<file path="src/rtl/apb_i2c_regfile_pkg.sv">
// Register map, status/command/irq bit positions and access-FSM states for the I2C APB register file.
// Also holds the access-legality rule shared by the decode logic.
package apb_i2c_pkg;

   localparam logic [2:0] IDX_RSVD     = 3'd0;
   localparam logic [2:0] IDX_PRESCALE = 3'd1;
   localparam logic [2:0] IDX_ADDRESS  = 3'd2;
   localparam logic [2:0] IDX_STATUS   = 3'd3;
   localparam logic [2:0] IDX_TXDATA   = 3'd4;
   localparam logic [2:0] IDX_RXDATA   = 3'd5;
   localparam logic [2:0] IDX_COMMAND  = 3'd6;
   localparam logic [2:0] IDX_IRQ      = 3'd7;

   localparam int STS_TX_FULL  = 7;
   localparam int STS_TX_EMPTY = 6;
   localparam int STS_RX_FULL  = 5;
   localparam int STS_RX_EMPTY = 4;
   localparam int STS_BUSY     = 3;

   localparam int CMD_EN    = 7;
   localparam int CMD_START = 6;
   localparam int CMD_STOP  = 5;
   localparam int CMD_RW    = 4;
   localparam logic [7:0] CMD_MASK = 8'hF0;

   localparam int IRQ_DONE   = 0;
   localparam int IRQ_NACK   = 1;
   localparam int IRQ_ARB    = 2;
   localparam int IRQ_IE_LSB = 4;

   typedef enum logic [1:0] {
      S_IDLE   = 2'd0,
      S_SETUP  = 2'd1,
      S_ACCESS = 2'd2
   } apb_state_e;

   function automatic logic access_err(input logic [2:0] idx, input logic wr, input logic wr_start,
                                       input logic tx_full, input logic rx_empty, input logic busy);
      logic e;
      e = 1'b0;
      case (idx)
         IDX_RSVD:    e = 1'b1;
         IDX_STATUS:  e = wr;
         IDX_TXDATA:  e = wr ? tx_full : 1'b1;
         IDX_RXDATA:  e = wr ? 1'b1 : rx_empty;
         IDX_COMMAND: e = wr & wr_start & busy;
         default:     e = 1'b0;
      endcase
      return e;
   endfunction

endpackage

</file>
<file path="src/rtl/apb_i2c_regfile_if.sv">
// APB3 bus bundle between the interconnect (master) and the I2C register file (slave).
interface apb_i2c_regfile_if #(
   parameter int DATA_W = 8,
   parameter int ADDR_W = 8
);
   logic              PSELx;
   logic              PENABLE;
   logic              PWRITE;
   logic [ADDR_W-1:0] PADDR;
   logic [DATA_W-1:0] PWDATA;
   logic [DATA_W-1:0] PRDATA;
   logic              PREADY;
   logic              PSLVERR;

   modport master (
      output PSELx, PENABLE, PWRITE, PADDR, PWDATA,
      input  PRDATA, PREADY, PSLVERR
   );

   modport slave (
      input  PSELx, PENABLE, PWRITE, PADDR, PWDATA,
      output PRDATA, PREADY, PSLVERR
   );
endinterface

</file>
<file path="src/rtl/apb_i2c_regfile_wait_ctrl.sv">
// APB access FSM: PREADY rises WAIT_STATES cycles into ACCESS; commit_o marks the completing cycle.
// Dropping PSELx before PREADY abandons the transfer without a commit.
module apb_wait_ctrl
   import apb_i2c_pkg::*;
#(
   parameter int WAIT_STATES = 0
) (
   input  logic PCLK,
   input  logic PRESET,
   input  logic psel_i,
   input  logic penable_i,
   output logic pready_o,
   output logic commit_o
);
   localparam logic [2:0] WS = 3'(WAIT_STATES);

   apb_state_e state_q;
   logic [2:0] cnt_q;
   logic       pready_q;

   // PREADY is registered, so it is precomputed one edge ahead of the cycle it applies to.
   always_ff @(posedge PCLK) begin
      if (PRESET) begin
         state_q  <= S_IDLE;
         cnt_q    <= '0;
         pready_q <= 1'b0;
      end else if (!psel_i) begin
         state_q  <= S_IDLE;
         cnt_q    <= '0;
         pready_q <= 1'b0;
      end else if (!penable_i) begin
         state_q  <= S_SETUP;
         cnt_q    <= '0;
         pready_q <= (WS == 3'd0);
      end else if (state_q == S_IDLE || pready_q) begin
         state_q  <= S_IDLE;
         cnt_q    <= '0;
         pready_q <= 1'b0;
      end else begin
         state_q  <= S_ACCESS;
         cnt_q    <= cnt_q + 3'd1;
         pready_q <= ((cnt_q + 3'd1) == WS);
      end
   end

   assign pready_o = pready_q;
   assign commit_o = pready_q & psel_i & penable_i;

endmodule

</file>
<file path="src/rtl/apb_i2c_regfile.sv">
// APB3 register file for the I2C master: config registers, TX/RX FIFO strobes, self-clearing commands, sticky IRQ.
// Side effects commit on the PREADY edge; illegal accesses complete with PSLVERR and no effect.
module apb_i2c_regfile
   import apb_i2c_pkg::*;
#(
   parameter int DATA_W       = 8,
   parameter int ADDR_W       = 8,
   parameter int WAIT_STATES  = 0,
   parameter int PRESCALE_RST = 0
) (
   input  logic              PCLK,
   input  logic              PRESET,
   apb_i2c_regfile_if.slave  apb,
   input  logic [DATA_W-1:0] status_reg,
   input  logic [DATA_W-1:0] receive_reg,
   output logic [DATA_W-1:0] transmit_reg,
   output logic              tx_push,
   output logic              rx_pop,
   output logic [DATA_W-1:0] prescale_reg,
   output logic [DATA_W-1:0] address_reg,
   output logic [DATA_W-1:0] command_reg,
   input  logic              evt_done,
   input  logic              evt_nack,
   input  logic              evt_arb,
   output logic              irq
);
   logic [2:0] idx;
   logic [7:0] wdat8, sts8, rdata8;
   logic       commit, pready, err, wr_ok, rd_ok;

   logic [7:0] prescale_q, prescale_d;
   logic [7:0] address_q, address_d;
   logic [7:0] transmit_q, transmit_d;
   logic [7:0] cmd_q, cmd_d;
   logic       tx_push_q, tx_push_d;
   logic       rx_pop_q, rx_pop_d;
   logic [2:0] ie_q, ie_d;
   logic [2:0] is_q, is_d, is_clr;
   logic       irq_q, irq_d;
   logic       unused_ok;

   apb_wait_ctrl #(.WAIT_STATES(WAIT_STATES)) u_wait_ctrl (
      .PCLK      (PCLK),
      .PRESET    (PRESET),
      .psel_i    (apb.PSELx),
      .penable_i (apb.PENABLE),
      .pready_o  (pready),
      .commit_o  (commit)
   );

   assign idx   = apb.PADDR[ADDR_W-1 -: 3];
   assign wdat8 = apb.PWDATA[7:0];
   assign sts8  = status_reg[7:0];
   assign err   = access_err(idx, apb.PWRITE, wdat8[CMD_START],
                             sts8[STS_TX_FULL], sts8[STS_RX_EMPTY], sts8[STS_BUSY]);
   assign wr_ok = commit & apb.PWRITE & ~err;
   assign rd_ok = commit & ~apb.PWRITE & ~err;

   always_comb begin
      prescale_d = prescale_q;
      address_d  = address_q;
      transmit_d = transmit_q;
      cmd_d      = cmd_q;
      tx_push_d  = 1'b0;
      rx_pop_d   = 1'b0;
      ie_d       = ie_q;
      is_clr     = '0;
      cmd_d[CMD_START] = 1'b0;
      cmd_d[CMD_STOP]  = 1'b0;
      if (wr_ok) begin
         case (idx)
            IDX_PRESCALE: prescale_d = wdat8;
            IDX_ADDRESS:  address_d  = wdat8;
            IDX_TXDATA: begin
               transmit_d = wdat8;
               tx_push_d  = 1'b1;
            end
            IDX_COMMAND:  cmd_d = wdat8 & CMD_MASK;
            IDX_IRQ: begin
               ie_d   = wdat8[IRQ_IE_LSB +: 3];
               is_clr = wdat8[2:0];
            end
            default: ;
         endcase
      end
      if (rd_ok && idx == IDX_RXDATA) rx_pop_d = 1'b1;
      // An event arriving on the clearing edge must not be lost.
      is_d  = (is_q & ~is_clr) | {evt_arb, evt_nack, evt_done};
      irq_d = |(ie_q & is_q);
   end

   always_ff @(posedge PCLK) begin
      if (PRESET) begin
         prescale_q <= 8'(PRESCALE_RST);
         address_q  <= '0;
         transmit_q <= '0;
         cmd_q      <= '0;
         tx_push_q  <= 1'b0;
         rx_pop_q   <= 1'b0;
         ie_q       <= '0;
         is_q       <= '0;
         irq_q      <= 1'b0;
      end else begin
         prescale_q <= prescale_d;
         address_q  <= address_d;
         transmit_q <= transmit_d;
         cmd_q      <= cmd_d;
         tx_push_q  <= tx_push_d;
         rx_pop_q   <= rx_pop_d;
         ie_q       <= ie_d;
         is_q       <= is_d;
         irq_q      <= irq_d;
      end
   end

   always_comb begin
      rdata8 = '0;
      case (idx)
         IDX_PRESCALE: rdata8 = prescale_q;
         IDX_ADDRESS:  rdata8 = address_q;
         IDX_STATUS:   rdata8 = sts8;
         IDX_RXDATA:   rdata8 = receive_reg[7:0];
         IDX_COMMAND:  rdata8 = cmd_q;
         IDX_IRQ:      rdata8 = {1'b0, ie_q, 1'b0, is_q};
         default:      rdata8 = '0;
      endcase
   end

   assign apb.PRDATA  = rd_ok ? DATA_W'(rdata8) : '0;
   assign apb.PREADY  = pready;
   assign apb.PSLVERR = commit & err;

   assign transmit_reg = DATA_W'(transmit_q);
   assign prescale_reg = DATA_W'(prescale_q);
   assign address_reg  = DATA_W'(address_q);
   assign command_reg  = DATA_W'(cmd_q);
   assign tx_push      = tx_push_q;
   assign rx_pop       = rx_pop_q;
   assign irq          = irq_q;

   assign unused_ok = ^{status_reg, receive_reg, apb.PWDATA, apb.PADDR};

endmodule

</file>
<file path="src/flat_wrapper.sv">
// flat-port wrapper written by rule: the top's interface ports become plain ports
module apb_i2c_regfile_flat import apb_i2c_pkg::*;
#(
   parameter int DATA_W       = 8,
   parameter int ADDR_W       = 8,
   parameter int WAIT_STATES  = 0,
   parameter int PRESCALE_RST = 0
)
  (PCLK, PRESET, status_reg, receive_reg, transmit_reg, tx_push, rx_pop, prescale_reg, address_reg, command_reg, evt_done, evt_nack, evt_arb, irq, apb_PSELx, apb_PENABLE, apb_PWRITE, apb_PADDR, apb_PWDATA, apb_PRDATA, apb_PREADY, apb_PSLVERR);
  apb_i2c_regfile_if #(.DATA_W(DATA_W), .ADDR_W(ADDR_W)) apb_i ();
  input  logic PCLK;
  input  logic PRESET;
  input  logic [DATA_W-1:0] status_reg;
  input  logic [DATA_W-1:0] receive_reg;
  output logic [DATA_W-1:0] transmit_reg;
  output logic tx_push;
  output logic rx_pop;
  output logic [DATA_W-1:0] prescale_reg;
  output logic [DATA_W-1:0] address_reg;
  output logic [DATA_W-1:0] command_reg;
  input  logic evt_done;
  input  logic evt_nack;
  input  logic evt_arb;
  output logic irq;
  input wire logic [$bits(apb_i.PSELx)-1:0] apb_PSELx;
  input wire logic [$bits(apb_i.PENABLE)-1:0] apb_PENABLE;
  input wire logic [$bits(apb_i.PWRITE)-1:0] apb_PWRITE;
  input wire logic [$bits(apb_i.PADDR)-1:0] apb_PADDR;
  input wire logic [$bits(apb_i.PWDATA)-1:0] apb_PWDATA;
  output wire logic [$bits(apb_i.PRDATA)-1:0] apb_PRDATA;
  output wire logic [$bits(apb_i.PREADY)-1:0] apb_PREADY;
  output wire logic [$bits(apb_i.PSLVERR)-1:0] apb_PSLVERR;
  assign apb_i.PSELx = apb_PSELx;
  assign apb_i.PENABLE = apb_PENABLE;
  assign apb_i.PWRITE = apb_PWRITE;
  assign apb_i.PADDR = apb_PADDR;
  assign apb_i.PWDATA = apb_PWDATA;
  assign apb_PRDATA = apb_i.PRDATA;
  assign apb_PREADY = apb_i.PREADY;
  assign apb_PSLVERR = apb_i.PSLVERR;
  apb_i2c_regfile #(.DATA_W(DATA_W), .ADDR_W(ADDR_W), .WAIT_STATES(WAIT_STATES), .PRESCALE_RST(PRESCALE_RST)) u_core (.PCLK(PCLK), .PRESET(PRESET), .apb(apb_i), .status_reg(status_reg), .receive_reg(receive_reg), .transmit_reg(transmit_reg), .tx_push(tx_push), .rx_pop(rx_pop), .prescale_reg(prescale_reg), .address_reg(address_reg), .command_reg(command_reg), .evt_done(evt_done), .evt_nack(evt_nack), .evt_arb(evt_arb), .irq(irq));
endmodule
</file>
<file path="config.mk">
export PLATFORM = ihp-sg13g2
export DESIGN_NAME = apb_i2c_regfile_flat
export DESIGN_NICKNAME = d
export VERILOG_FILES = /design/src/rtl/apb_i2c_regfile_pkg.sv /design/src/rtl/apb_i2c_regfile_if.sv /design/src/rtl/apb_i2c_regfile_wait_ctrl.sv /design/src/rtl/apb_i2c_regfile.sv /design/src/flat_wrapper.sv
export SDC_FILE = /design/constraint.sdc
export NUM_CORES = 1
export LEC_CHECK = 0
export ABC_AREA = 1
export BUFFER_PORTS_ARGS = -buffer_cell sg13g2_buf_2
export CORE_UTILIZATION = 28
export CTS_CLUSTER_DIAMETER = 120
export DETAILED_ROUTE_END_ITERATION = 8
export PLACE_DENSITY = 0.55
export SYNTH_ARGS = -nofsm -noshare
export SYNTH_HDL_FRONTEND = slang
export SYNTH_HIERARCHICAL = 1
export SYNTH_SLANG_ARGS = --single-unit
</file>
<file path="constraint.sdc">
create_clock -name PCLK -period 1.6 [get_ports PCLK]
set_input_delay 0.48 -clock PCLK [delete_from_list [all_inputs] [get_ports PCLK]]
set_output_delay 0.48 -clock PCLK [all_outputs]
set_load 0.01 [all_outputs]
</file>
==> results of run 1 <==
[Yosys cell counts (all sizes together)]
| cell | instances | area share, % |
|---|---|---|
| nor2 | 78 | 15 |
| dfrbpq | 43 | 54 |
| nor3 | 35 | 8.1 |
| inv | 23 | 3.8 |
| nand2 | 20 | 3.9 |
| a22oi | 19 | 5.3 |
| a21oi | 8 | 1.9 |
| buf | 8 | 1.5 |
| nand3 | 7 | 1.6 |
| nor2b | 7 | 1.9 |
| and3 | 4 | 1.3 |
| tiehi | 2 | 0.37 |
| a221oi | 1 | 0.37 |
| nand4 | 1 | 0.28 |
| o21ai | 1 | 0.23 |
| tielo | 1 | 0.19 |
| xnor2 | 1 | 0.37 |
| xor2 | 1 | 0.37 |
[timing repair]
item,CTS,global route
pin swaps,14,8
gates resized for setup,27,16
setup buffers,30,7
gates cloned,0,0
endpoints found under the setup margin,9,45
[layout make-up]
cell class,instances,area (um2),area share (%)
flip-flops and latches,43,2110,36.2
clock inverters,5,27.2,0.467
clock buffers,9,131,2.24
tie cells,47,341,5.85
multi-input cells,183,1680,28.9
repair buffers,139,1360,23.3
inverters,23,181,3.11
[per-stage QoR]
step	power [W]	instance area (um2)	TNS [ps]	hold slack [ps]
6_report	0.00209	5830	-1290	284
5_1_grt	0.00217	5830	-1990	300
4_1_cts	0.00210	5780	-1720	287
3_5_place_dp	0.00161	5260	-2240	274
3_3_place_gp	0.00160	5260	-1680	266
2_1_floorplan	0.00153	4260	-63.5	257
[power groups by stage]
stage	logic, W	registers (W)	clock network [W]
6_report	0.000158	0.00146	0.000470
5_1_grt	0.000173	0.00146	0.000537
4_1_cts	0.000148	0.00146	0.000487
3_5_place_dp	0.000125	0.00148	0
3_3_place_gp	0.000123	0.00148	0
2_1_floorplan	0.0000539	0.00148	0
[per-layer routing]
layer,global-route usage [%],part of all wire [%],up-vias
Metal5,0,0,-
Metal4,0,1.7,0
Metal3,9.62,42,33
Metal2,16.0,56,1012
Metal1,-,-,1227
[cells by family (layout without fill, tap and decap cells)]
logic type	count (synthesis)	count (layout)	share of synthesized area, %
and+or+nand+nor	152	152	31.9
other	3	47	0.556
buffers and inverters	31	176	5.29
AOI/OAI and AO/OA	29	29	7.73
DFF	43	43	53.8
xor gates and xnor gates	2	2	0.742
[worst register-to-register path, stage by stage (launching register included)]
cell      delay [ps]
dfrbpq_1         210
and3_1           140
buf_1             70
nand4_1          180
buf_8            130
nor2b_2          110
buf_8            120
nor2_1            40
nor3_1            80
[cell usage in the layout (no fill, tap or decap), drive strengths merged]
master  count
nand4       1
and3        4
dfrbpq     43
a21oi       8
nor2       78
nand2      20
a22oi      19
buf       148
o21ai       1
nor3       35
xnor2       1
nand3       7
a221oi      1
nor2b       7
tielo       4
tiehi      43
xor2        1
inv        28
[how the worst min path moves through the flow]
stage | slack [ps] | to | depth (start not counted)
after CTS | 290 | u_core/u_wait_ctrl/cnt_q[0] | 1
after global placement | 270 | u_core/u_wait_ctrl/cnt_q[0] | 1
after global routing | 300 | u_core/u_wait_ctrl/cnt_q[0] | 1
after detailed placement | 270 | u_core/u_wait_ctrl/cnt_q[0] | 1
after floorplan | 260 | u_core/u_wait_ctrl/cnt_q[0] | 1
final | 280 | u_core/u_wait_ctrl/cnt_q[0] | 1
==> impl_metrics.env, run 1 <==
export IMPL_status="finished with violations"
export IMPL_violations="negative setup slack"
export IMPL_cp_start_kind="input port"
export IMPL_crit_family="simple AND/OR/NAND/NOR gates"
export IMPL_syn_area_mm2=0.00391
export IMPL_ant_nets=0
export IMPL_reg2regPathDepth=8
export IMPL_io_pins=85
export IMPL_routed_wl_um=10700
export IMPL_h_tree_depth=3
export IMPL_wl_per_cell_um=23.8
export IMPL_r2r_start="u_core/u_wait_ctrl/pready_o"
export IMPL_worstHoldStart="u_core/u_wait_ctrl/cnt_q[0]"
export IMPL_num_rows=30
export IMPL_power_density_mw_per_mm2=359
export IMPL_worst_slack_ps=-172
export IMPL_avgSynthCellArea_um2=15.1
export IMPL_portBuffers=75
export IMPL_root_buffer="buf_4"
export IMPL_drive_gt1_share_pct=32.3
export IMPL_final_cells=449
export IMPL_hpwl_um=8470
export IMPL_fillCellCount=867
export IMPL_grt_max_degree=9
export IMPL_layout_nets=486
export IMPL_num_antenna_cells=0
export IMPL_drv_slew=0
export IMPL_initial_core_util_pct=29.3
export IMPL_critPathRequiredTime_ps=1120
export IMPL_clock_path_buffers=2
export IMPL_antenna_found_initial=0
export IMPL_firstDrtPassIters=4
export IMPL_min_delay_path_class="reg -> reg"
export IMPL_p_clk_share_pct=22.5
export IMPL_cts_tree="done"
export IMPL_grt_pass1_wl_um=16100
export IMPL_viasPerCell=5.06
export IMPL_wl_metal4_um=187
export IMPL_grt_pass1_vias=2391
export IMPL_fp_dieH_um=153
export IMPL_core_mm2=0.0133
export IMPL_syn_to_final_growth_pct=48.9
export IMPL_place_worst_setup_slack_ps=-214
export IMPL_crit_start="apb_PADDR[7]"
export IMPL_power_internal_w=0.00175
export IMPL_peakVddDrop_mv=3.75
export IMPL_fmax_mhz=564
export IMPL_die_area_mm2=0.0235
export IMPL_power_leakage_nw=492
export IMPL_crit_path_max_incr_delay_ps=130
export IMPL_slowest_stage="o21ai_1"
export IMPL_layout_min_cycle_time_ps=1770
export IMPL_clock_sinks=43
export IMPL_clk_pin_slew_worst_paths_ps=40
export IMPL_cp_num_cells=11
export IMPL_crit_type="in -> out"
export IMPL_place_inst=415
export IMPL_clk_latency_ps=230
export IMPL_critPathCaptureType="output port"
export IMPL_place_congestion=0.495
export IMPL_nWellTaps=0
export IMPL_grt_total_usage_pct=6.22
export IMPL_pwr_share_seq_pct=70.0
export IMPL_yosys_warnings=5
export IMPL_die_w_um=153
export IMPL_path_cells="buf_16, inv_8, nand3_1, inv_2, o21ai_1, nand2_1, nor2_2, nand2_2, buf_8, nor2_2, buf_2"
export IMPL_setup_viol=8
export IMPL_rrSetupSlack_ps=390
export IMPL_syn_inst=260
export IMPL_ctsHoldBuffers=0
export IMPL_crit_path_end="apb_PRDATA[1]"
export IMPL_reg2reg_to="u_core/transmit_reg[0]"
export IMPL_synth_seq_area_share_pct=53.8
export IMPL_via_count=2272
export IMPL_swShare_pct=16.4
export IMPL_finalCritPeriodShare_pct=111
export IMPL_wl_metal2_um=6020
export IMPL_cp_common_cell="nor2_2"
export IMPL_cts_buffers=9
export IMPL_rsz0062_at_grt="true"
export IMPL_worst_pin_slew_ps=189
export IMPL_netlist_cell_type_count=23
export IMPL_wl_metal3_um=4490
export IMPL_crit_fanout=6
export IMPL_final_util_pct=43.7
export IMPL_cap_violations=0
export IMPL_drtIter0Drc=91
export IMPL_drv_fanout=0
export IMPL_final_setup_skew_ps=5.86
export IMPL_p_sw_w=0.000344
export IMPL_synth_ff_latch_count=43
export IMPL_cp_arrival_ps=1290
export IMPL_hold_viol_final=0
export IMPL_slew_headroom_pct=92.5
export IMPL_drcViolationCount=0
export IMPL_grt_overflow=0
export IMPL_crit_buf_inv=5
export IMPL_power_frac_comb_pct=7.6
No activity file was read; power rests on OpenSTA's default activity.
==> run 2, diff against run 1 <==
--- a/config.mk
+++ b/config.mk
@@ -5,12 +5,12 @@
 export SDC_FILE = /design/constraint.sdc
 export NUM_CORES = 1
 export LEC_CHECK = 0
-export ABC_AREA = 1
 export BUFFER_PORTS_ARGS = -buffer_cell sg13g2_buf_2
 export CORE_UTILIZATION = 28
 export CTS_CLUSTER_DIAMETER = 120
 export DETAILED_ROUTE_END_ITERATION = 8
-export PLACE_DENSITY = 0.55
+export PLACE_DENSITY = 0.54
+export SKIP_LAST_GASP = 1
 export SYNTH_ARGS = -nofsm -noshare
 export SYNTH_HDL_FRONTEND = slang
 export SYNTH_HIERARCHICAL = 1
==> impl_metrics.env, run 2 <==
export IMPL_min_delay_path_class="reg -> reg"
export IMPL_grt_util_metal3_pct=10.5
export IMPL_syn_area_mm2=0.00429
export IMPL_drtIter0Drc=112
export IMPL_p_sw_w=0.000358
export IMPL_syn_inst=246
export IMPL_finalCritPeriodShare_pct=108
export IMPL_rsz0062_at_grt="true"
export IMPL_final_cells=418
export IMPL_grt_max_degree=9
export IMPL_grt_use_metal2_pct=13.7
export IMPL_drv_slew=0
export IMPL_io_pins=85
export IMPL_wl_per_cell_um=26.2
export IMPL_core_mm2=0.0149
export IMPL_fillCellCount=985
export IMPL_drv_fanout=0
export IMPL_grt_total_usage_pct=5.95
export IMPL_cp_start_kind="input port"
export IMPL_num_antenna_cells=0
export IMPL_final_setup_skew_ps=7.59
export IMPL_clk_pin_slew_worst_paths_ps=50
export IMPL_p_clk_share_pct=22.3
export IMPL_synth_seq_area_share_pct=49.1
export IMPL_cap_violations=0
export IMPL_crit_type="in -> out"
export IMPL_syn_to_final_growth_pct=42.2
export IMPL_avgSynthCellArea_um2=17.4
export IMPL_die_w_um=159
export IMPL_viasPerCell=5.19
export IMPL_ctsHoldBuffers=0
export IMPL_peakVddDrop_mv=4.77
export IMPL_synth_top_area_cell="dfrbpq_1"
export IMPL_via_count=2171
export IMPL_violations="negative setup slack"
export IMPL_fmax_mhz=580
export IMPL_ys_top_cells_by_count="dfrbpq_1, mux2_1, nand2_1"
export IMPL_multi_input_area_mm2=0.00198
export IMPL_clock_sinks=43
export IMPL_num_rows=32
export IMPL_fp_dieH_um=159
export IMPL_nWellTaps=0
export IMPL_h_tree_depth=3
export IMPL_power_frac_comb_pct=9.3
export IMPL_synthTopCellsByArea="dfrbpq_1, mux2_1, and2_1, nand2_1, a21oi_1"
export IMPL_status="finished with violations"
export IMPL_portBuffers=75
export IMPL_holdWs_ps=287
export IMPL_worst_slack_ps=-123
export IMPL_clk_latency_ps=240
export IMPL_routed_wl_um=11000
export IMPL_critPathCaptureType="output port"
export IMPL_ant_nets=0
export IMPL_layout_min_cycle_time_ps=1720
export IMPL_cp_arrival_ps=1240
export IMPL_synth_most_common_cell="dfrbpq_1"
export IMPL_mostFrequentLayoutCell="buf_2"
export IMPL_cts_tree="done"
export IMPL_power_leakage_nw=577
export IMPL_drcViolationCount=0
export IMPL_use_metal4_pct=0
export IMPL_synth_ff_latch_count=43
export IMPL_swShare_pct=16.7
export IMPL_drive_gt1_share_pct=29.4
export IMPL_power_density_mw_per_mm2=350
export IMPL_antenna_found_initial=0
export IMPL_hpwl_um=8720
export IMPL_grt_overflow=0
export IMPL_initial_core_util_pct=28.8
export IMPL_place_congestion=0.547
export IMPL_netlist_cell_type_count=33
export IMPL_cts_buffers=9
export IMPL_hold_viol_final=0
export IMPL_die_area_mm2=0.0252
export IMPL_firstDrtPassIters=4
export IMPL_place_inst=397
export IMPL_root_buffer="buf_4"
export IMPL_worst_pin_slew_ps=176
export IMPL_layout_nets=455
export IMPL_critPathRequiredTime_ps=1120
export IMPL_pwr_share_seq_pct=68.4
export IMPL_clock_path_buffers=2
export IMPL_layout_common_cells="buf_2, dfrbpq_1, tiehi, buf_1, mux2_1"
export IMPL_slew_headroom_pct=93.0
export IMPL_grt_most_used_layer="Metal2"
export IMPL_place_worst_setup_slack_ps=-329
export IMPL_yosys_warnings=5
export IMPL_power_internal_w=0.00178
export IMPL_grt_pass1_wl_um=16300
export IMPL_regArea_mm2=0.00211
export IMPL_crit_fanout=8
export IMPL_grt_pass1_vias=2350
export IMPL_setup_viol=8
export IMPL_synth_top_area_share_pct=49.1
export IMPL_synth_ff_type="dfrbpq_1"
[run 2: power by group through the flow]
stage               Combinational, W  Clock (W)  Sequential [W]
floorplan                  0.0000886          0         0.00148
global placement            0.000163          0         0.00148
detailed placement          0.000166          0         0.00148
CTS                         0.000181   0.000501         0.00146
global route                0.000217   0.000548         0.00146
finish                      0.000199   0.000477         0.00146
[run 2: stage by stage]
step	power [W]	area [um2]	setup TNS, ps	utilization (%)
6_report	0.00214	6100	-793	40.9
5_1_grt	0.00222	6100	-1240	40.9
4_1_cts	0.00214	5910	-985	39.6
3_5_place_dp	0.00165	5590	-2260	37.4
3_3_place_gp	0.00164	5580	-1280	37.4
2_1_floorplan	0.00157	4610	-25.6	-
[run 2: final timing paths]
kind,startpoint,to,slack (ps),depth (start not counted)
worst min register to register,u_core/u_wait_ctrl/cnt_q[0],u_core/u_wait_ctrl/cnt_q[0],290,1
worst max-delay path,apb_PADDR[7],apb_PRDATA[4],-120,9
worst max register to register,u_core/u_wait_ctrl/pready_o,u_core/address_reg[5],280,7
worst min-delay path,u_core/u_wait_ctrl/cnt_q[0],u_core/u_wait_ctrl/cnt_q[0],290,1
[run 2: timing repair]
action                     4_1_cts  5_1_grt
pin swaps                        6        5
setup buffers                    4        5
resized for setup               22       12
setup endpoints to repair        9        9
[run 2: critical path, stage by stage]
cell and delay (ps):
buf_16 50, buf_16 60, buf_16 70, buf_1 80
buf_8 80, mux2_1 150, a22oi_1 100, a21oi_2 80
buf_2 90
[run 2: final cells by class]
cell class	instances	area share, %
Multi-Input combinational cell	176	32.5
Clock buffer	9	2.14
Timing Repair Buffer	133	24.1
Tie cell	47	5.59
Clock inverter	5	0.446
Inverter	5	0.654
Sequential cell	43	34.5
[run 2: metal layers]
layer	share of wire, %	routed length [um]
Metal2	51	5560
Metal4	1.4	158
Metal5	0	0
Metal3	48	5240
[run 2: kinds of logic (layout without fill, tap and decap cells)]
family | Yosys count | in the layout | synth area share, %
AOI/OAI and AO/OA | 42 | 42 | 9.89
xor gates and xnor gates | 2 | 2 | 0.677
buffers and inverters | 24 | 152 | 5.45
DFF | 43 | 43 | 49.1
muxes | 31 | 31 | 13.1
other | 3 | 47 | 0.507
and+or+nand+nor | 101 | 101 | 21.3
==> run 3, diff against run 2 <==
--- a/config.mk
+++ b/config.mk
@@ -9,7 +9,7 @@
 export CORE_UTILIZATION = 28
 export CTS_CLUSTER_DIAMETER = 120
 export DETAILED_ROUTE_END_ITERATION = 8
-export PLACE_DENSITY = 0.54
+export PLACE_DENSITY_LB_ADDON = 0.3
 export SKIP_LAST_GASP = 1
 export SYNTH_ARGS = -nofsm -noshare
 export SYNTH_HDL_FRONTEND = slang
==> impl_metrics.env, run 3 (same netlist as run 2, synthesis figures left out) <==
export IMPL_status="finished with violations"
export IMPL_violations="negative setup slack"
export IMPL_num_rows=32
export IMPL_fp_dieH_um=159
export IMPL_grt_pass1_wl_um=16300
export IMPL_drtIter0Drc=100
export IMPL_stdcell_area_mm2=0.00604
export IMPL_crit_path_max_incr_delay_ps=200
export IMPL_fmax_mhz=580
export IMPL_rrSetupSlack_ps=290
export IMPL_p_total_w=0.00213
export IMPL_clock_path_buffers=2
export IMPL_viasPerCell=5.05
export IMPL_worstHoldStart="u_core/u_wait_ctrl/cnt_q[0]"
export IMPL_num_antenna_cells=0
export IMPL_power_density_mw_per_mm2=353
export IMPL_finalCritPeriodShare_pct=108
export IMPL_cp_arrival_ps=1240
export IMPL_crit_family="simple AND/OR/NAND/NOR gates"
export IMPL_via_count=2120
export IMPL_place_area_mm2=0.00555
export IMPL_grt_total_usage_pct=5.87
export IMPL_firstDrtPassIters=4
export IMPL_critPathCaptureType="output port"
export IMPL_reg2reg_to="u_core/address_reg[4]"
export IMPL_r2r_start="u_core/u_wait_ctrl/pready_o"
export IMPL_mostFrequentLayoutCell="buf_2"
export IMPL_cts_tree="done"
export IMPL_place_congestion=0.543
export IMPL_clk_latency_ps=240
export IMPL_grt_pass1_vias=2315
export IMPL_drive_gt1_share_pct=29.3
export IMPL_cp_start_kind="input port"
export IMPL_fillCellCount=983
export IMPL_drv_slew=0
export IMPL_min_delay_path_class="reg -> reg"
export IMPL_hpwl_um=8470
export IMPL_grt_overflow=0
export IMPL_layout_common_cells="buf_2, dfrbpq_1, tiehi, buf_1, mux2_1"
export IMPL_slew_headroom_pct=91.4
export IMPL_core_mm2=0.0149
export IMPL_syn_to_final_growth_pct=40.7
export IMPL_drcViolationCount=0
export IMPL_peakVddDrop_mv=5.18
export IMPL_hold_viol_final=0
export IMPL_die_area_mm2=0.0252
export IMPL_clock_sinks=43
export IMPL_slowest_stage="nand2b_2"
export IMPL_cts_buffers=9
export IMPL_final_setup_skew_ps=4.31
export IMPL_io_pins=85
export IMPL_min_path_cells=1
export IMPL_power_leakage_nw=579
export IMPL_place_worst_setup_slack_ps=-156
export IMPL_nWellTaps=0
export IMPL_reg2regPathDepth=7
export IMPL_root_buffer="buf_4"
export IMPL_ant_nets=0
export IMPL_antenna_found_initial=0
export IMPL_layout_min_cycle_time_ps=1720
export IMPL_rsz0062_at_grt="true"
export IMPL_crit_fanout=5
export IMPL_initial_core_util_pct=28.8
export IMPL_ctsHoldBuffers=0
export IMPL_h_tree_depth=3
export IMPL_worst_pin_slew_ps=215
export IMPL_layout_nets=457
export IMPL_drv_fanout=0
export IMPL_worst_slack_ps=-125
export IMPL_crit_type="in -> out"
export IMPL_path_cells="buf_8, o21ai_1, a221oi_1, nand2b_2, buf_1, nor3_2, buf_2"
export IMPL_critPathRequiredTime_ps=1120
export IMPL_clk_pin_slew_worst_paths_ps=50
export IMPL_wl_per_cell_um=25.7
export IMPL_portBuffers=75
export IMPL_fin_tns_setup_ps=-843
export IMPL_setup_viol=9
export IMPL_grt_max_degree=9
export IMPL_cap_violations=0
export IMPL_die_w_um=159
export IMPL_routed_wl_um=10800
export IMPL_whs_endpoint="u_core/u_wait_ctrl/cnt_q[0]"
export IMPL_crit_buf_inv=3
[run 3: metal layers]
metal | share of wire (%) | up-vias | routed length (um) | GRT usage (%)
Metal5 | 0 | - | 0 | 0
Metal4 | 1.6 | 0 | 171 | 0
Metal3 | 45 | 29 | 4880 | 9.49
Metal2 | 53 | 911 | 5720 | 14.6
Metal1 | - | 1180 | - | -
[run 3: worst register-to-register path, delay by kind of cell (launching register included)]
family / cells / stage delay (ps)
buffers and inverters: 2 / 290
DFF: 1 / 210
muxes: 1 / 160
and+or+nand+nor: 4 / 540
[run 3: worst max path at each step]
stage | to | depth (start not counted) | start | slack, ps
3_5_place_dp | apb_PRDATA[2] | 7 | apb_PADDR[5] | -160
4_1_cts | apb_PRDATA[2] | 7 | status_reg[4] | -100
6_report | apb_PRDATA[6] | 7 | status_reg[4] | -120
3_3_place_gp | apb_PRDATA[2] | 7 | apb_PADDR[5] | -150
2_1_floorplan | apb_PRDATA[5] | 5 | apb_PADDR[7] | -10
5_1_grt | apb_PRDATA[6] | 7 | status_reg[4] | -190
[run 3: final cells by class]
cell class	count	area, um2	area share, %
clock buffer	9	131	2.16
clock inverter	5	27.2	0.451
inverter	5	39.9	0.661
multi-input combinational	176	1990	33.0
sequential	43	2110	34.9
tie	47	341	5.65
timing repair buffer	135	1400	23.2
[run 3: stage by stage]
| step | instances | hold WS, ps | util [%] |
|---|---|---|---|
| 6_report | 420 | 282 | 40.5 |
| 5_1_grt | 420 | 312 | 40.5 |
| 4_1_cts | 422 | 285 | 40.1 |
| 3_5_place_dp | 393 | 272 | 37.2 |
| 3_3_place_gp | 393 | 268 | 37.2 |
| 2_1_floorplan | 290 | 256 | - |
[run 3: timing repair]
| item | in CTS | in global routing |
|---|---|---|
| pin swaps | 9 | 6 |
| setup buffers | 16 | 2 |
| setup endpoints to repair | 9 | 23 |
| gates resized for setup | 23 | 7 |
[run 3: power by group]
group	switching [W]	internal (W)
registers	0.00000414	0.00146
clock network	0.000260	0.000216
logic	0.0000934	0.0000992
total	0.000357	0.00177
